This design was run with a modified .lib file in place of the original IHP SG13G2 PDK's. Gate delays, capacitances and power were changed (see the excerpt below), so these are not the results of the original IHP SG13G2. The PDK's .lef, .gds and wire RC files are unchanged.

`config.mk`:
```
export PLATFORM = ihp-sg13g2
export DESIGN_NAME = johnson_seq_ctrl
export DESIGN_NICKNAME = d
export VERILOG_FILES = /design/src/rtl/johnson_pkg.sv /design/src/rtl/johnson_core.sv /design/src/rtl/johnson_seq_ctrl.sv
export SDC_FILE = /design/constraint.sdc
export NUM_CORES = 1
export LEC_CHECK = 0
export BUFFER_PORTS_ARGS = -buffer_cell sg13g2_buf_2
export CAP_MARGIN = 10
export CORE_ASPECT_RATIO = 0.75
export CORE_MARGIN = 18
export CORE_UTILIZATION = 28
export DETAILED_ROUTE_END_ITERATION = 8
export LIB_FILES = /design/modified/sg13g2_stdcell_typ_1p20V_25C.lib
export PLACE_DENSITY = 0.58
export SLEW_MARGIN = 5
export SYNTH_ARGS = -nofsm -noshare
export SYNTH_HDL_FRONTEND = slang
export SYNTH_SLANG_ARGS = --single-unit
```
`constraint.sdc`:
```
create_clock -name c -period 0.89 [get_ports c]
set_input_delay 0.178 -clock c [delete_from_list [all_inputs] [get_ports c]]
set_output_delay 0.178 -clock c [all_outputs]
set_load 0.05 [all_outputs]
```
`src/rtl/johnson_pkg.sv`:
```
// ---------------------------------------------------------------------------
// johnson_pkg
// Shared types and constants for the Johnson sequence controller.
//   state_t  : controller FSM encoding
//   DIR_FWD  : forward shift direction
//   DIR_REV  : reverse shift direction
// ---------------------------------------------------------------------------
package johnson_pkg;

    typedef enum logic [1:0] {
        ST_IDLE  = 2'd0,
        ST_RUN   = 2'd1,
        ST_PAUSE = 2'd2,
        ST_DONE  = 2'd3
    } state_t;

    localparam logic DIR_FWD = 1'b0;
    localparam logic DIR_REV = 1'b1;

endpackage

```
`src/rtl/johnson_core.sv`:
```
// ---------------------------------------------------------------------------
// johnson_core
// N-bit Johnson shift register with legality check and one-hot phase decode.
// An illegal register value is replaced by all-zero on the next edge,
// whatever the enable says.
//
// Ports
//   c        in   clock, rising edge
//   r        in   asynchronous active-low reset
//   en       in   shift one position on this edge
//   dir      in   shift direction (DIR_FWD / DIR_REV)
//   q        out  register value
//   phase    out  one-hot position, all zero while q is illegal
//   illegal  out  q is not one of the 2N Johnson states
// ---------------------------------------------------------------------------
module johnson_core
    import johnson_pkg::*;
#(
    parameter int N = 4
) (
    input  logic           c,
    input  logic           r,
    input  logic           en,
    input  logic           dir,
    output logic [N-1:0]   q,
    output logic [2*N-1:0] phase,
    output logic           illegal
);

    localparam int IDX_W = $clog2(2 * N);

    logic [N-1:0]     q_reg;
    logic [IDX_W-1:0] ones;
    logic [IDX_W-1:0] edges;
    logic [IDX_W-1:0] idx;

    assign q = q_reg;

    always_ff @(posedge c or negedge r) begin
        if (!r) begin
            q_reg <= '0;
        end else if (illegal) begin
            q_reg <= '0;
        end else if (en) begin
            if (dir == DIR_REV) begin
                q_reg <= {~q_reg[0], q_reg[N-1:1]};
            end else begin
                q_reg <= {q_reg[N-2:0], ~q_reg[N-1]};
            end
        end
    end

    // A legal Johnson word has at most one 0/1 boundary between adjacent
    // bits; exactly 2N such words exist, matching the sequence length.
    always_comb begin
        ones  = '0;
        edges = '0;
        for (int i = 0; i < N; i++) begin
            ones = ones + IDX_W'(q_reg[i]);
        end
        for (int i = 0; i < N - 1; i++) begin
            edges = edges + IDX_W'(q_reg[i] ^ q_reg[i+1]);
        end
    end

    assign illegal = (edges > IDX_W'(1));

    // Upper half of the cycle counts down from 2N; the subtraction is done
    // modulo 2^IDX_W, which is exact because the result is below 2N.
    always_comb begin
        if (q_reg[N-1]) begin
            idx = IDX_W'(2 * N) - ones;
        end else begin
            idx = ones;
        end
    end

    always_comb begin
        phase = '0;
        if (!illegal) begin
            phase[idx] = 1'b1;
        end
    end

endmodule

```
`src/rtl/johnson_seq_ctrl.sv`:
```
// ---------------------------------------------------------------------------
// johnson_seq_ctrl
// Runs a Johnson register forward or backward for a requested number of
// steps, with pause (hold), abort and single-cycle completion/error pulses.
//
// State table
//   state    | meaning
//   ST_IDLE  | waiting for start; steps/dir sampled here
//   ST_RUN   | shifting once per cycle while hold is low
//   ST_PAUSE | run suspended by hold, position and count kept
//   ST_DONE  | one-cycle completion, done high
//
// Ports
//   c      in   clock, rising edge
//   r      in   asynchronous active-low reset
//   start  in   request a run (IDLE only)
//   steps  in   shift count for the run, sampled with start
//   dir    in   0 forward, 1 reverse, sampled with start
//   hold   in   pause shifting while high
//   abort  in   end the run without done, q kept
//   q      out  Johnson register value
//   phase  out  one-hot decode of the position in the sequence
//   busy   out  high in RUN or PAUSE
//   done   out  one-cycle pulse on normal completion
//   err    out  one-cycle pulse when an illegal q was recovered
// ---------------------------------------------------------------------------
module johnson_seq_ctrl
    import johnson_pkg::*;
#(
    parameter int N      = 4,
    parameter int STEP_W = 8
) (
    input  logic              c,
    input  logic              r,
    input  logic              start,
    input  logic [STEP_W-1:0] steps,
    input  logic              dir,
    input  logic              hold,
    input  logic              abort,
    output logic [N-1:0]      q,
    output logic [2*N-1:0]    phase,
    output logic              busy,
    output logic              done,
    output logic              err
);

    state_t            state;
    logic [STEP_W-1:0] remaining;
    logic              dir_r;
    logic              core_en;
    logic              illegal;

    // Abort and hold both suppress the shift on the edge they are seen.
    assign core_en = (state == ST_RUN) && !hold && !abort;

    johnson_core #(
        .N (N)
    ) u_core (
        .c       (c),
        .r       (r),
        .en      (core_en),
        .dir     (dir_r),
        .q       (q),
        .phase   (phase),
        .illegal (illegal)
    );

    always_ff @(posedge c or negedge r) begin
        if (!r) begin
            err <= 1'b0;
        end else begin
            err <= illegal;
        end
    end

    always_ff @(posedge c or negedge r) begin
        if (!r) begin
            state     <= ST_IDLE;
            remaining <= '0;
            dir_r     <= DIR_FWD;
            busy      <= 1'b0;
            done      <= 1'b0;
        end else begin
            done <= 1'b0;
            case (state)
                ST_IDLE: begin
                    if (start) begin
                        if (steps != '0) begin
                            remaining <= steps;
                            dir_r     <= dir;
                            busy      <= 1'b1;
                            state     <= ST_RUN;
                        end else begin
                            done  <= 1'b1;
                            state <= ST_DONE;
                        end
                    end
                end
                ST_RUN: begin
                    if (abort) begin
                        remaining <= '0;
                        busy      <= 1'b0;
                        state     <= ST_IDLE;
                    end else if (hold) begin
                        state <= ST_PAUSE;
                    end else begin
                        remaining <= remaining - STEP_W'(1);
                        // The last shift and the move to DONE share an edge.
                        if (remaining <= STEP_W'(1)) begin
                            busy  <= 1'b0;
                            done  <= 1'b1;
                            state <= ST_DONE;
                        end
                    end
                end
                ST_PAUSE: begin
                    if (abort) begin
                        remaining <= '0;
                        busy      <= 1'b0;
                        state     <= ST_IDLE;
                    end else if (!hold) begin
                        state <= ST_RUN;
                    end
                end
                ST_DONE: begin
                    state <= ST_IDLE;
                end
                default: begin
                    busy  <= 1'b0;
                    state <= ST_IDLE;
                end
            endcase
        end
    end

endmodule

```
`ihp-sg13g2_excerpts/config.mk`:
```
# Excerpt of ihp-sg13g2/config.mk
# The design's config.mk overrides what is set with ?=.
export DONT_USE_CELLS += \
sg13g2_lgcp_1 \
sg13g2_sighold \
sg13g2_slgcp_1 \
sg13g2_dfrbp_2
export IO_PLACER_V ?= Metal2
export IO_PLACER_H ?= Metal3
export MIN_ROUTING_LAYER    ?= Metal2
export MAX_ROUTING_LAYER    ?= Metal5
```
`ihp-sg13g2_excerpts/tech.lef`:
```
# Excerpt of ihp-sg13g2/lef/sg13g2_tech.lef
LAYER Metal2
  TYPE ROUTING ;
  DIRECTION VERTICAL ;
  PITCH 0.48 ;
  WIDTH 0.20 ;
END Metal2
LAYER Metal3
  TYPE ROUTING ;
  DIRECTION HORIZONTAL ;
  PITCH 0.42 ;
  WIDTH 0.20 ;
END Metal3
LAYER Metal4
  TYPE ROUTING ;
  DIRECTION VERTICAL ;
  PITCH 0.48 ;
  WIDTH 0.20 ;
END Metal4
LAYER Metal5
  TYPE ROUTING ;
  DIRECTION HORIZONTAL ;
  PITCH 0.42 ;
  WIDTH 0.20 ;
END Metal5
# Excerpt of ihp-sg13g2/lef/sg13g2_stdcell.lef
SITE CoreSite
  CLASS CORE ;
  SIZE 0.48 BY 3.78 ;
END CoreSite
```
`ihp-sg13g2_excerpts/setRC.tcl`:
```
# Excerpt of ihp-sg13g2/setRC.tcl
# Resistance in kohm and capacitance in pF, per um of wire. Final timing uses extracted values instead.
set_layer_rc -layer Metal2 -resistance 2.53519E-03 -capacitance 1.69121E-04
set_layer_rc -layer Metal3 -resistance 1.54329E-03 -capacitance 1.82832E-04
set_layer_rc -layer Metal4 -resistance 6.31424E-04 -capacitance 1.66454E-04
set_layer_rc -layer Metal5 -resistance 6.84051E-04 -capacitance 8.57431E-05
set_wire_rc -signal -resistance 2.07259E-03 -capacitance 1.73072E-04
set_wire_rc -clock -resistance 2.48603E-03 -capacitance 1.44812E-04
```
`ihp-sg13g2_excerpts/modified/cells.lib`:
```
/* modified .lib: these are not the original PDK's values */
/* An excerpt, not the whole library; the values are the modified ones that the flow read. It holds,
   for a selection of cell families, the type with the most instances after synthesis (run 1). It
   also covers part of the worst setup path after synthesis (run 1). Some of that path's arcs have
   their delay table, with only the index points near the path's slews and loads. Further tables are
   examples, with their first few index points only. Everything else is left out. */
/* /design/modified/sg13g2_stdcell_typ_1p20V_25C.lib (modified) */
library (sg13g2_stdcell_typ_1p20V_25C) {
  delay_model : table_lookup;
  capacitive_load_unit (1,pf);
  leakage_power_unit : "1pW";
  time_unit : "1ns";
  voltage_unit : "1V";
  nom_voltage : 1.2;
  power_lut_template (POWER_7x7ds1) {
    variable_1 : input_transition_time;
    variable_2 : total_output_net_capacitance;
  }
  lu_table_template (TIMING_DELAY_7x7ds1) {
    variable_1 : input_net_transition;
    variable_2 : total_output_net_capacitance;
  }
  power_lut_template (passive_POWER_7x1ds1) {
    variable_1 : input_transition_time;
  }
  cell (sg13g2_a21oi_1) {
    area : 9.072;
    cell_leakage_power : 116.767;
    pin (Y) {
      direction : "output";
      function : "!((A1*A2)+B1)";
      timing () {
        related_pin : "A1";
        timing_sense : negative_unate;
        timing_type : combinational;
        cell_rise (TIMING_DELAY_7x7ds1) {
          index_1 ("0.0186, 0.0966");
          index_2 ("0.001, 0.0234, 0.039");
          values ( \
            "0.0445647, 0.169768, 0.255299", \
            "0.0690154, 0.200604, 0.286538" \
          );
        }
      }
    }
    pin (A1) {
      direction : "input";
      capacitance : 0.00367698;
    }
    pin (A2) {
      direction : "input";
      capacitance : 0.00372038;
    }
    pin (B1) {
      direction : "input";
      capacitance : 0.00351151;
    }
  }
  cell (sg13g2_and2_1) {
    area : 9.072;
    cell_leakage_power : 235.313;
    pin (X) {
      direction : "output";
      function : "(A*B)";
      timing () {
        related_pin : "A";
        timing_sense : positive_unate;
        timing_type : combinational;
        cell_rise (TIMING_DELAY_7x7ds1) {
          index_1 ("0.0186, 0.0966, 0.174");
          index_2 ("0.001, 0.0234");
          values ( \
            "0.0616567, 0.125626", \
            "0.0915931, 0.156468", \
            "0.111238, 0.176881" \
          );
        }
      }
    }
    pin (A) {
      direction : "input";
      capacitance : 0.00223745;
    }
    pin (B) {
      direction : "input";
      capacitance : 0.00223179;
    }
  }
  cell (sg13g2_buf_1) {
    area : 7.2576;
    cell_leakage_power : 152.237;
    pin (X) {
      direction : "output";
      function : "A";
      timing () {
        related_pin : "A";
        timing_sense : positive_unate;
        timing_type : combinational;
        cell_rise (TIMING_DELAY_7x7ds1) {
          index_1 ("0.0186, 0.0966, 0.174");
          index_2 ("0.001, 0.0234");
          values ( \
            "0.0427428, 0.0991709", \
            "0.0713579, 0.128336", \
            "0.0892577, 0.14687" \
          );
        }
      }
    }
    pin (A) {
      direction : "input";
      capacitance : 0.00276134;
    }
  }
  cell (sg13g2_dfrbpq_1) {
    area : 48.9888;
    cell_leakage_power : 525.831;
    pin (Q) {
      direction : "output";
      function : "IQ";
      timing () {
        related_pin : "CLK";
        timing_sense : non_unate;
        timing_type : rising_edge;
        cell_rise (TIMING_DELAY_7x7ds1) {
          index_1 ("0.0186, 0.0966");
          index_2 ("0.0648, 0.108, 0.18");
          values ( \
            "0.276128, 0.374153, 0.537478", \
            "0.30721, 0.405299, 0.568728" \
          );
        }
      }
    }
    pin (CLK) {
      direction : "input";
      capacitance : 0.00265889;
      internal_power () {
        rise_power (passive_POWER_7x1ds1) {
          index_1 ("0.0186, 0.0966");
          values ( \
            "0.019111, 0.0184427" \
          );
        }
      }
    }
    pin (D) {
      direction : "input";
      capacitance : 0.00136284;
    }
    pin (RESET_B) {
      direction : "input";
      capacitance : 0.00488319;
    }
    ff (IQ,IQN) {
      clear : "RESET_B'";
      clocked_on : "CLK";
      next_state : "D";
    }
  }
  cell (sg13g2_inv_1) {
    area : 5.4432;
    cell_leakage_power : 78.754;
    pin (Y) {
      direction : "output";
      function : "!(A)";
      timing () {
        related_pin : "A";
        timing_sense : negative_unate;
        timing_type : combinational;
        cell_fall (TIMING_DELAY_7x7ds1) {
          index_1 ("0.0966, 0.174, 0.3294");
          index_2 ("0.001, 0.0234");
          values ( \
            "0.0361126, 0.107244", \
            "0.0458702, 0.138224", \
            "0.058211, 0.184584" \
          );
        }
      }
    }
    pin (A) {
      direction : "input";
      capacitance : 0.00318287;
    }
  }
  cell (sg13g2_mux2_1) {
    area : 18.144;
    cell_leakage_power : 278.363;
    pin (X) {
      direction : "output";
      function : "(!S*A0)+(S*A1)";
      timing () {
        related_pin : "A0";
        timing_sense : positive_unate;
        timing_type : combinational;
        cell_rise (TIMING_DELAY_7x7ds1) {
          index_1 ("0.0186, 0.0966, 0.174");
          index_2 ("0.001, 0.0234");
          values ( \
            "0.049768, 0.0942547", \
            "0.0721395, 0.116836", \
            "0.0873632, 0.132622" \
          );
        }
      }
    }
    pin (A0) {
      direction : "input";
      capacitance : 0.00325324;
    }
    pin (A1) {
      direction : "input";
      capacitance : 0.00337499;
    }
    pin (S) {
      direction : "input";
      capacitance : 0.00590886;
    }
  }
  cell (sg13g2_nand2_1) {
    area : 7.2576;
    cell_leakage_power : 83.683;
    pin (Y) {
      direction : "output";
      function : "!(A*B)";
      timing () {
        related_pin : "A";
        timing_sense : negative_unate;
        timing_type : combinational;
        cell_rise (TIMING_DELAY_7x7ds1) {
          index_1 ("0.0186, 0.0966");
          index_2 ("0.001, 0.0234, 0.039");
          values ( \
            "0.0115862, 0.0442988, 0.066349", \
            "0.0222899, 0.0660516, 0.0888884" \
          );
        }
      }
    }
    pin (A) {
      direction : "input";
      capacitance : 0.00303023;
    }
    pin (B) {
      direction : "input";
      capacitance : 0.00312703;
    }
  }
  cell (sg13g2_nor2_1) {
    area : 7.2576;
    cell_leakage_power : 79.6066;
    pin (Y) {
      direction : "output";
      function : "!(A+B)";
      internal_power () {
        related_pin : "B";
        rise_power (POWER_7x7ds1) {
          index_1 ("0.0186, 0.0966");
          index_2 ("0.001, 0.0234");
          values ( \
            "0.00270526, 0.00321125", \
            "0.00260423, 0.00290449" \
          );
        }
      }
    }
    pin (A) {
      direction : "input";
      capacitance : 0.00249336;
    }
    pin (B) {
      direction : "input";
      capacitance : 0.00239363;
    }
  }
  cell (sg13g2_nor4_1) {
    area : 10.8864;
    pin (Y) {
      direction : "output";
      function : "!(A+B+C+D)";
      timing () {
        related_pin : "A";
        timing_sense : negative_unate;
        timing_type : combinational;
        cell_rise (TIMING_DELAY_7x7ds1) {
          index_1 ("0.0186, 0.0966");
          index_2 ("0.0234, 0.039, 0.0648");
          values ( \
            "0.195127, 0.288645, 0.443065", \
            "0.208423, 0.302178, 0.456937" \
          );
        }
      }
    }
    pin (A) {
      direction : "input";
      capacitance : 0.00244913;
    }
    pin (B) {
      direction : "input";
      capacitance : 0.00246246;
    }
    pin (C) {
      direction : "input";
      capacitance : 0.00243731;
    }
    pin (D) {
      direction : "input";
      capacitance : 0.00232272;
    }
  }
  cell (sg13g2_o21ai_1) {
    area : 9.072;
    cell_leakage_power : 174.763;
    pin (Y) {
      direction : "output";
      function : "!((A1+A2)*B1)";
      timing () {
        related_pin : "A1";
        timing_sense : negative_unate;
        timing_type : combinational;
        cell_rise (TIMING_DELAY_7x7ds1) {
          index_1 ("0.0186, 0.0966, 0.174");
          index_2 ("0.001, 0.0234");
          values ( \
            "0.0334207, 0.111813", \
            "0.0476741, 0.128016", \
            "0.056942, 0.141882" \
          );
        }
      }
      internal_power () {
        related_pin : "B1";
        rise_power (POWER_7x7ds1) {
          index_1 ("0.0186, 0.0966, 0.174");
          index_2 ("0.001, 0.0234");
          values ( \
            "0.00176066, 0.00229458", \
            "0.00160122, 0.0020492", \
            "0.00175537, 0.00189881" \
          );
        }
      }
    }
    pin (A1) {
      direction : "input";
      capacitance : 0.00273096;
    }
    pin (A2) {
      direction : "input";
      capacitance : 0.00270589;
    }
    pin (B1) {
      direction : "input";
      capacitance : 0.0025998;
    }
  }
  cell (sg13g2_or2_1) {
    area : 9.072;
    cell_leakage_power : 166.598;
    pin (X) {
      direction : "output";
      function : "(A+B)";
      timing () {
        related_pin : "A";
        timing_sense : positive_unate;
        timing_type : combinational;
        cell_rise (TIMING_DELAY_7x7ds1) {
          index_1 ("0.0186, 0.0966, 0.174");
          index_2 ("0.001, 0.0234, 0.039");
          values ( \
            "0.05073, 0.110107, 0.149197", \
            "0.0841774, 0.144025, 0.183163", \
            "0.105747, 0.166378, 0.205478" \
          );
        }
      }
    }
    pin (A) {
      direction : "input";
      capacitance : 0.00259219;
    }
    pin (B) {
      direction : "input";
      capacitance : 0.00241198;
    }
  }
  cell (sg13g2_xnor2_1) {
    area : 14.5152;
    cell_leakage_power : 220.087;
    pin (Y) {
      direction : "output";
      function : "!(A^B)";
      timing () {
        related_pin : "A";
        timing_sense : non_unate;
        timing_type : combinational;
        cell_rise (TIMING_DELAY_7x7ds1) {
          index_1 ("0.0186, 0.0966");
          index_2 ("0.001, 0.0234");
          values ( \
            "0.0451488, 0.154724", \
            "0.0680084, 0.181424" \
          );
        }
      }
    }
    pin (A) {
      direction : "input";
      capacitance : 0.00562179;
    }
    pin (B) {
      direction : "input";
      capacitance : 0.00508831;
    }
  }
}
```
The following results are with the modified .lib, not the original.
Word level (Yosys, flattened, before mapping). Cells that the tools add are included. W data, S select, Z words.

Flip-flop bits (word level): 18. Bits of input ports: 14. Output and inout port bits: 15. Logic and storage cells: 80.

Add/subtract/negate cells: 7. Magnitude comparators: 4. Eq/ne operators: 10. Muxes and demuxes: 34. Bitwise operators: 5. Reductions and logical operators: 13.

Operators with widths (number): $mux W8 (6); $pmux W8 S3 (1); $mux W2 (7); $mux W1 (12); $mux W4 (3); $le A8 B1 Y1 const B (1); $pmux W2 S4 (1); $reduce_bool A8 Y1 (1); $sub A8 B1 Y8 const B (1); $add A3 B1 Y3 (2); $add A3 B3 Y3 (2); $ne A2 B2 Y1 const B (3); $ne A3 B3 Y1 const B (2); $reduce_and A3 Y1 (2); $reduce_and A6 Y1 (1); $reduce_and A5 Y1 (1); $eq A2 B2 Y1 const B (2); $lt A3 B4 Y1 const B (1); $ne A4 B3 Y1 const B (1); $demux W1 S3 (1); $ge A3 B1 Y1 const B (1); $gt A3 B1 Y1 const B (1); $logic_and A1 B1 Y1 (3); $mux W3 (1); 12 further kinds (16).

Depth between registers and ports, before layout. Gate-level depths: netlist (run 1).

Word-level depth: 10. Mapped depth: 7. Mapped depth without buffers: 5.

Hierarchy. Synthesis (run 1) repeated with hierarchy kept, for this count alone.

Cells, all modules: 152. Area, all modules: 2115.3 sq um.

By module, submodules not included: johnson_seq_ctrl (times used 1, cells an instance 96, area an instance 1420.4 sq um, seq. area each 685.8 sq um); johnson_core (times used 1, cells an instance 56, area an instance 694.8 sq um, seq. area each 196.0 sq um).

Worst setup path before layout (run 1). OpenSTA, ideal clock, no wires.

Path type: flip-flop to output port. From: register u_core.q_reg[0], in the netlist u_core.q[0]. To: output port phase[1]. Data arrival time: 0.748 ns. Data required time: 0.712 ns. Path slack: -0.036 ns. Stages on the path, launching flop included: 3. Buffers on the path: 0. Cell sequence: dfrbpq_1 -> inv_1 -> nor4_1.

Longest elaborated chain between the ends: 10. Elaborated cells between the ends (all ways): 15. Classes of those cells: add/sub: 6; order compare: 3; mux: 4; bitwise: 1; reduce/logical: 1.

Ends and longest elaborated chain: start: declaration (line johnson_core.sv:32) `logic [N-1:0] q_reg;`; start signal: assignment (line johnson_core.sv:46) `q_reg <= {~q_reg[0], q_reg[N-1:1]};`; start signal: assignment (line johnson_core.sv:48) `q_reg <= {q_reg[N-2:0], ~q_reg[N-1]};`; $add A1 B1 Y2 (line johnson_core.sv:59) `ones = ones + IDX_W'(q_reg[i]);`; $add A3 B1 Y3 (2 in series) (line johnson_core.sv:59); $sub A1 B3 Y3 (line johnson_core.sv:72) `idx = IDX_W'(2 * N) - ones;`; $mux W3 (line johnson_core.sv:71) `if (q_reg[N-1]) begin`; $lt A3 B4 Y1 (implied by the code) or $ge A3 B1 Y1 (tied branches) (line johnson_core.sv:81) `phase[idx] = 1'b1;`; $logic_and A1 B1 Y1 (implied by the code) (line johnson_core.sv:81); $mux W1 (implied by the code) (line johnson_core.sv:81); $demux W1 S3 (line johnson_core.sv:81); $mux W8 * (line johnson_core.sv:80) `if (!illegal) begin`; end: declaration (line johnson_seq_ctrl.sv:41) `output logic [2*N-1:0] phase,`.

Every way passes the cells marked *; elsewhere a longest branch is shown, timed or not.

Final worst setup path (run 1).
From: register u_core.q_reg[0], in the netlist u_core.q[0]. To: output port phase[7].

The elaborated chain is that of the path after synthesis.

The excerpt's cells in the synthesized netlist (run 1).
Instances and area: o21ai_1 (number 21, total area 190.5 sq um); dfrbpq_1 (number 18, total area 881.8 sq um); nor2_1 (number 18, total area 130.6 sq um); nand2_1 (number 11, total area 79.8 sq um); a21oi_1 (number 10, total area 90.7 sq um); nor4_1 (number 6, total area 65.3 sq um); inv_1 (number 6, total area 32.7 sq um); mux2_1 (number 2, total area 36.3 sq um); and2_1 (number 2, total area 18.1 sq um); buf_1 (number 2, total area 14.5 sq um); xnor2_1 (number 1, total area 14.5 sq um); or2_1 (number 1, total area 9.1 sq um); other types (11) (number 38, total area 395.3 sq um); all cells (number 136, total area 1959.3 sq um).

Slew, load and delay along the worst setup path after synthesis (run 1). OpenSTA, ideal clock, no wires.

Path type: flip-flop to output port. Clock arrival at the launching flip-flop: 0.0000 ns.

Arcs: dfrbpq_1 (pins CLK->Q, transitions rise->rise, slew at the input 0.0000 ns, fanout 9, output load 0.0726 pF, cell delay 0.2863 ns); inv_1 (pins A->Y, transitions rise->fall, slew at the input 0.2461 ns, fanout 4, output load 0.0106 pF, cell delay 0.0977 ns); nor4_1 (pins A->Y, transitions fall->rise, slew at the input 0.0716 ns, fanout 1, output load 0.0500 pF, cell delay 0.3638 ns).

Data arrival time: 0.7478 ns. Data required time: 0.7120 ns. Path slack: -0.0358 ns.

The following results are with the modified .lib, not the original.
==> results.ini, run 1 <==
[outcome]
status=complete, no violations

[logic_synthesis]
yosysTopAreaCell=dfrbpq_1
syn_area_per_cell_um2=14.4
ys_seq_area_share_pct=45.0
syn_area_um2=1960
syn_inst=136
ys_ff_latch=18
synth_top_area_share_pct=45.0
yosysWarnings=1
synth_area_leaders=dfrbpq_1 45%, o21ai_1 9.7%, nor2_1 6.7%
ys_types=23
synthesis.nets=150

[critical_path]
worstSetupEndpointType=output pin
reg2reg_depth=7
rrSetupSlack_ns=0.10
rr_startpoint=state[0]$_DFFE_PN0P_
crit_path_max_fanout=4
critPathKind=flop to output pin
arrival_ns=0.66
crit_required_ns=0.71
cp-start-kind=flop
reg2reg_to=remaining[6]$_DFFE_PN0P_

[power_and_ir_drop]
power_frac_comb_pct=33.4
power-per-cell-area_nw_per_um2=2120
p_clk_share_pct=8.8
swShare_pct=27.4
ir_drop_uv=11300
p_int_uw=3690
p_switching_uw=1390
cellLeakagePower_uw=0.521
p_seq_share_pct=57.8

[grt]
grt_use_metal3_pct=6.71
grt_max_degree=9
use_metal4_pct=0.0321
grt_util_metal2_pct=11.2
gr-usage-all-layers_pct=4.35
grt_pass1_vias=1139
grt_pass1_wl_um=7080
busiest_layer=Metal2
grt_antenna_before_repair=0
grt_overflow=0

[detailed_routing]
postRouteWirelength_um=4420
vias_per_cell=6.32
detail_route.wl_per_cell_um=24.7
ant_nets=0
drt_iter0_markers=82
vias=1131
first_pass_iters=4
drc=0

[hold_path]
worstHoldPathType=input pin to flop
min-delay-start=start
hold_depth=3
hold-path-endpoint=done$_DFF_PN0_

[clocking]
numCtsBuffers=5
clock_latency_ns=0.16
cts_root_buffer=buf_4
cts_buffer_depth=2
h-tree-depth=2
cts_tree=done
clkTransAtPathRegs_ns=0.04
clock-sinks=18
cts_hold_buf=0

[timing]
layout_min_cycle_time_ns=0.839
finClkSkew_ns=0.00312
tightest_slew_ns=0.199
drv_fanout=0
slew_headroom_pct=92.1
finalSetupTns_ns=0
drv_slew=0
setup_violations=0
hold_violations=0
rsz0062_at_grt=false
fmax_mhz=1190
fin_crit_sh_pct=94.3
whs_ns=0.141

[placed_design]
place_congestion=0.454
io_buffers=28
hpwl_um=3610

[floorplan]
core_um2=6530
taps=0
die_w_um=133
die_area_um2=14400
die_y_um=108
rows=18
io_pins=29
start_util_pct=30.0

[cells_and_area]
fillerInstances=432
regArea_um2=885
n_antenna_cell=0
largest_reg_flops=8
areaGrowthSynthToFinish_pct=22.2
drive_above_1_share_pct=22.9
finalNetCount=193
multiInputGateArea_um2=1020

[flow_run]
drv_cap=0

## cell usage after synthesis, drive strengths merged
library cell	count
and2	2
or2	1
a21o	2
xnor2	1
nor4	6
nand2b	5
a221oi	1
mux2	2
and4	1
nand3b	2
nand3	2
nor2b	4
buf	4
nor2	18
o21ai	21
inv	6
a22oi	6
nor3	13
nand2	11
dfrbpq	18
a21oi	10
## worst max-delay path: stages, from the launching register on
cell,delay [ns]
dfrbpq_1,0.16
inv_1,0.08
and4_1,0.17
buf_8,0.09
## area by class of cell
cell class	count	area share, %
inverters	6	1.36
clock buffers	7	3.64
multi-input cells	108	42.4
repair buffers	40	15.6
flip-flops and latches	18	37.0
## logic make-up after synthesis
family | share of synthesized area (%)
xor gates and xnor gates | 0.741
and+or+nand+nor | 28.6
AOI/OAI and AO/OA | 19.7
buffers and inverters | 4.07
muxes | 1.85
DFF | 45.0
## cell usage in the layout, fill, tap and decap left out, types with 6 or more instances in the layout
cell	count
buf_2	29
o21ai_1	21
nor2_1	18
dfrbpq_1	16
nor3_1	12
nand2_1	11
a21oi_1	10
buf_1	10
buf_4	7
inv_1	6
a22oi_1	6
## power by group through the flow
stage / Clock [µW] / Sequential, µW / Combinational (µW)
final: 449 / 2940 / 1700
after global routing: 494 / 2970 / 1860
after CTS: 460 / 2930 / 1680
after detailed placement: 0 / 2940 / 1670
after global placement: 0 / 2940 / 1650
after floorplan: 0 / 3060 / 1070
## stage by stage
| step | cell area, µm² | cells | worst slack (ns) | total power, µW | util (%) |
|---|---|---|---|---|---|
| 5_1_grt | 2400 | 179 | 0.000370 | 5330 | 36.7 |
| 3_5_place_dp | 2280 | 172 | 0.0763 | 4610 | 34.9 |
| 2_1_floorplan | 1980 | 136 | -0.0146 | 4130 | - |
| 6_report | 2400 | 179 | 0.0505 | 5080 | 36.7 |
| 4_1_cts | 2370 | 179 | 0.00528 | 5070 | 36.3 |
| 3_3_place_gp | 2280 | 172 | 0.0932 | 4590 | 34.9 |
## layer usage
| metal | routed length, µm | vias to the layer above | share of wire [%] |
|---|---|---|---|
| Metal2 | 2480 | 528 | 56 |
| Metal1 | - | 588 | - |
| Metal3 | 1870 | 15 | 42 |
| Metal4 | 66 | 0 | 1.5 |
| Metal5 | 0 | - | 0 |
## timing repair
action                                 4_1_cts  5_1_grt
pin swaps                                    0        1
setup buffers                                0        0
resized for setup                            1        6
setup endpoints to repair                    1        5
endpoints found under the hold margin        0        0
## how the worst max path moves through the flow
stage                                        from                       end  slack, ns
after floorplan           u_core.q[2]$_DFFE_PN0P_                  phase[5]      -0.01
after global routing      u_core.q[0]$_DFFE_PN0P_                  phase[7]     0.0004
final                     u_core.q[0]$_DFFE_PN0P_                  phase[7]       0.05
after detailed placement                    abort  remaining[6]$_DFFE_PN0P_       0.08
after global placement                      abort  remaining[6]$_DFFE_PN0P_       0.09
after CTS                 u_core.q[1]$_DFFE_PN0P_                  phase[2]      0.005
Note: power is estimated with default switching activity, not from simulation.
==> run 2: changes to the inputs <==
Settings changed: CORE_AREA set to 18 18 81 84, CORE_ASPECT_RATIO 0.75 to not set, CORE_MARGIN 18 to not set, CORE_UTILIZATION 28 to not set, DIE_AREA set to 0 0 99 102, PLACE_DENSITY 0.58 to 0.87.
The following results are with the modified .lib, not the original.
==> run 2 against run 1 <==
First-iteration DRC count increased by 61%; cell count did not move; power decreased by 2.6%; global-route usage up 1.8 points; cell area is 1.4% lower; routed wire length decreased by 2.7%; sequential cell count did not move; worst hold slack barely moved; sequential power about the same; worst setup slack got worse by 0.022 ns; critical endpoint unchanged; largest power group unchanged.
==> results.ini, run 2 (synthesis gave the netlist of run 1 again) <==
[detailed_routing]
drt_iter0_markers=132
vias_per_cell=6.53
ant_nets=0
postRouteWirelength_um=4300
detail_route.wl_per_cell_um=24.0
drc=0
first_pass_iters=4
vias=1169

[clocking]
cts_root_buffer=buf_2
cts_tree=done
h-tree-depth=2
cts_hold_buf=0
cts_buffer_depth=2
numCtsBuffers=5
clkTransAtPathRegs_ns=0.05
clock-sinks=18
clock_latency_ns=0.16

[power_and_ir_drop]
power-per-cell-area_nw_per_um2=2100
cellLeakagePower_uw=0.212
ir_drop_uv=15500

[timing]
finClkSkew_ns=0.00666
fmax_mhz=1160
tightest_slew_ns=0.159
slew_headroom_pct=93.7
drv_fanout=0
hold_violations=0
rsz0062_at_grt=true
fin_crit_sh_pct=96.8
setup_violations=0
finalSetupTns_ns=0
layout_min_cycle_time_ns=0.862
drv_slew=0
whs_ns=0.141

[floorplan]
core_um2=4010
die_y_um=102
io_pins=29
die_area_um2=10100
taps=0
start_util_pct=48.9
rows=17
die_w_um=99

[cells_and_area]
regArea_um2=885
finalNetCount=193
areaGrowthSynthToFinish_pct=20.5
largest_reg_flops=8
fillerInstances=213
multiInputGateArea_um2=1020
drive_above_1_share_pct=22.3
layout_commonest_cell=buf_2
fin_area_um2=2360
instances_no_fill=179
final_cell_mix=34 x buf_2, 21 x o21ai_1, 18 x nor2_1, 16 x dfrbpq_1, 12 x nor3_1
n_antenna_cell=0

[critical_path]
critPathKind=flop to output pin
crit_required_ns=0.71
rrSetupSlack_ns=0.10
crit_path_max_fanout=4
reg2reg_depth=6
slowest_stage=and4_1
arrival_ns=0.68
critPathLaunch=u_core.q[0]$_DFFE_PN0P_
cp-start-kind=flop
critPathBufInv=2
reg2reg_to=remaining[6]$_DFFE_PN0P_
cp_cell_sequence=inv_1, and4_1, buf_8
worstSetupEndpointType=output pin
crit_family=buffers and inverters
rr_startpoint=state[0]$_DFFE_PN0P_
cpPeakStageDelay_ns=0.18

[outcome]
status=complete, no violations

[placed_design]
dp_cells=172
io_buffers=28
place_congestion=0.515
hpwl_um=3410
placement.cell_area_um2=2270

[flow_run]
drv_cap=0

[hold_path]
min-delay-start=start
hold_depth=3
hold-path-endpoint=done$_DFF_PN0_
worstHoldPathType=input pin to flop

[grt]
grt_pass1_wl_um=6760
grt_overflow=0
grt_pass1_vias=1091
gr-usage-all-layers_pct=6.12
grt_max_degree=9
grt_antenna_before_repair=0

## run 2: cell types whose count changed in the layout (fill, tap and decap cells not counted)
cell,previous run,this run
buf_2,29,34
buf_4,7,1
buf_1,10,11
## run 2: metal layers
layer	wire (µm)	GRT usage [%]
Metal2	2230	15.8
Metal4	198	0.188
Metal5	0	0
Metal3	1870	9.18
## run 2: report_power, final
group,internal (µW),total [µW],switching (µW)
clock,152,329,177
sequential,2720,2940,219
combinational,684,1680,996
## run 2: layout make-up
class / instances / area share [%]
multi-input combinational: 108 / 43.0
sequential: 18 / 37.5
clock buffer: 7 / 2.54
timing repair buffer: 40 / 15.5
inverter: 6 / 1.38
## run 2: how the worst max path moves through the flow
stage,to,cells after the start
2_1_floorplan,phase[5],3
6_report,phase[7],3
4_1_cts,phase[2],4
5_1_grt,phase[7],3
3_5_place_dp,busy$_DFFE_PN0P_,6
3_3_place_gp,busy$_DFFE_PN0P_,6
## run 2: what timing repair did
action | in CTS | in global routing
resized for setup | 2 | 5
setup buffers | 0 | 0
endpoints found under the setup margin | 2 | 4
## run 2: worst register-to-register path: cells and delay by family (launching register included)
family	cells	stage delay, ns
AOI/OAI and AO/OA	2	0.11
buffers and inverters	1	0.12
DFF	1	0.19
and+or+nand+nor	3	0.28
## run 2: stage by stage
step | util (%) | total power, µW | setup WS (ns)
2_1_floorplan | - | 4130 | -0.0146
3_3_place_gp | 56.7 | 4500 | 0.102
3_5_place_dp | 56.7 | 4570 | 0.0616
4_1_cts | 58.3 | 4900 | 0.0276
5_1_grt | 58.9 | 5170 | -0.0184
6_report | 58.9 | 4950 | 0.0281
==> run 3: changes to the inputs <==
Settings changed: ABC_AREA set to 1, CORE_AREA 18 18 81 84 to not set, CORE_MARGIN set to 18, CORE_UTILIZATION set to 55, DIE_AREA 0 0 99 102 to not set, PLACE_DENSITY 0.87 to 0.92.
The following results are with the modified .lib, not the original.
==> run 3 against run 2 <==
Global-route usage increased by 0.20 points; worst setup slack better by 0.040 ns; sequential share of layout area shrank 2.3 points; combinational power barely moved; die area down 3.6%; count of clock-buffer cells in the layout is the same; maximum frequency rose by 4.9%; routed wire length decreased by 2.3%; largest cell class unchanged; largest power group unchanged.
==> results.ini, run 3 <==
[outcome]
status=complete, no violations

[power_and_ir_drop]
p_seq_share_pct=58.7
p_clk_share_pct=6.8
p_switching_uw=1450
swShare_pct=29.5
p_int_uw=3460
power_frac_comb_pct=34.4
cellLeakagePower_uw=0.158
ir_drop_uv=17300
power-per-cell-area_nw_per_um2=1950

[grt]
gr-usage-all-layers_pct=6.32
grt_pass1_vias=1193
grt_overflow=0
grt_pass1_wl_um=6830
grt_antenna_before_repair=0
grt_max_degree=9

[clocking]
numCtsBuffers=5
cts_buffer_depth=2
clock_latency_ns=0.17
clkTransAtPathRegs_ns=0.04
cts_tree=done
h-tree-depth=2
cts_hold_buf=0
cts_root_buffer=buf_2
clock-sinks=18

[logic_synthesis]
yosysTopAreaCell=dfrbpq_1
ys_seq_area_share_pct=40.8
syn_area_per_cell_um2=12.3
synth_area_leaders=dfrbpq_1 41%, o21ai_1 12%, nand2_1 11%
ys_ff_latch=18
synthesis.nets=189
synth_top_area_share_pct=40.8
syn_area_um2=2160
yosysWarnings=1
synth_common_cells=32 x nand2_1, 29 x nor2_1, 29 x o21ai_1, 18 x dfrbpq_1, 18 x inv_1
syn_inst=175
ys.flop_type=dfrbpq_1
ys_types=15
synthMostInstantiatedCell=nand2_1

[detailed_routing]
vias=1281
vias_per_cell=6.01
drt_iter0_markers=96
wl_metal3_um=1690
ant_nets=0
postRouteWirelength_um=4200
metal2_length_um=2320
drc=0
detail_route.wl_per_cell_um=19.7
dr_wl_metal4_um=199
first_pass_iters=4

[timing]
drv_fanout=0
fmax_mhz=1220
setup_violations=0
drv_slew=0
finClkSkew_ns=0.0137
fin_crit_sh_pct=92.4
rsz0062_at_grt=false
tightest_slew_ns=0.137
hold_violations=0
slew_headroom_pct=94.5
worst_slack_ns=0.0680
layout_min_cycle_time_ns=0.822

[placed_design]
hpwl_um=3360
place_congestion=0.470
dp_cells=206
io_buffers=28
pre_cts_slack_ns=0.212

[cells_and_area]
regArea_um2=887
drive_above_1_share_pct=23.9
multiInputGateArea_um2=1140
largest_reg_flops=8
final_cell_mix=32 x nand2_1, 32 x buf_2, 29 x o21ai_1, 29 x nor2_1, 18 x inv_1
n_antenna_cell=0
areaGrowthSynthToFinish_pct=16.7
instances_no_fill=213
fillerInstances=207
finalNetCount=227

[critical_path]
arrival_ns=0.64
cpPeakStageDelay_ns=0.17
worstSetupEndpointType=output pin
critPathKind=flop to output pin
crit_path_max_fanout=6
cp-start-kind=flop
cp_cell_sequence=inv_1, nand2_1, nor3_1, buf_2
slowest_stage=dfrbpq_2
crit_required_ns=0.71

[floorplan]
die_y_um=98.7
die_area_um2=9740
core_um2=3770
io_pins=29
die_w_um=98.7
rows=16
taps=0
start_util_pct=57.3

[hold_path]
worstHoldPathType=input pin to flop

[flow_run]
drv_cap=0

## run 3: changes by cell type in the layout (fill, tap and decap cells not counted), moves of 5 or more
cell	before	now
nand2_2	0	5
a22oi_1	6	0
o21ai_1	21	29
inv_1	6	18
nand3_1	2	16
buf_1	11	3
a21oi_1	10	0
nor2_1	18	29
nand2_1	11	32
nor3_1	12	7
## run 3: worst paths after layout
kind,startpoint,end,cells past startpoint,slack (ns)
setup / recovery,u_core.q[0]$_DFFE_PN0P_,phase[0],4,0.07
hold / removal,dir,dir_r$_DFFE_PN0P_,3,0.13
setup reg to reg,state[1]$_DFFE_PN0P_,u_core.q[3]$_DFFE_PN0P_,7,0.26
hold reg to reg,busy$_DFFE_PN0P_,busy$_DFFE_PN0P_,2,0.22
max in group asynchronous,r,dir_r$_DFFE_PN0P_,2,0.50
min in group asynchronous,r,remaining[6]$_DFFE_PN0P_,1,0.19
## run 3: metal layers
layer   track usage [%]  share of wire, %  up-vias
Metal1                -                 -      656
Metal2             17.0                55      575
Metal3             9.32                40       50
Metal4                0               4.7        0
Metal5                0                 0        -
## run 3: critical path, delay by kind of cell, from the launching register on
| family | cells | cell delay [ns] |
|---|---|---|
| buffers and inverters | 2 | 0.22 |
| AND/OR/NAND/NOR | 2 | 0.10 |
| flip-flops | 1 | 0.17 |
## run 3: layout make-up
cell class	count	area share, %
multi-input cells	135	45.3
clock buffers	7	2.37
flip-flops and latches	18	35.2
repair buffers	31	11.7
inverters	22	5.47
## run 3: metrics by stage
stage	setup TNS, ns	utilization [%]	area [µm²]	hold WS, ns	power [µW]
floorplan	-0.0698	-	2160	0.199	4100
global placement	0	64.6	2440	0.205	4480
detailed placement	0	64.6	2440	0.210	4550
CTS	0	66.2	2500	0.122	4870
global route	0	66.8	2520	0.109	5160
finish	0	66.8	2520	0.127	4910
## run 3: power by group through the flow
stage / clock, µW / sequential, µW / combinational (µW)
floorplan: 0 / 2990 / 1110
global placement: 0 / 2880 / 1610
detailed placement: 0 / 2900 / 1650
CTS: 340 / 2870 / 1660
global route: 374 / 2920 / 1870
finish: 336 / 2880 / 1690
## run 3: kinds of logic (layout without fill, tap and decap cells)
| group | Yosys count | after routing | synth area share (%) |
|---|---|---|---|
| buf+inv | 22 | 60 | 6.38 |
| simple gates | 106 | 106 | 40.6 |
| flops | 18 | 18 | 40.8 |
| compound gates | 29 | 29 | 12.2 |
## run 3: repair_timing
item                                    in CTS  in global routing
endpoints found under the setup margin       0                  6
gates resized for setup                      0                  7
setup buffers                                0                  0
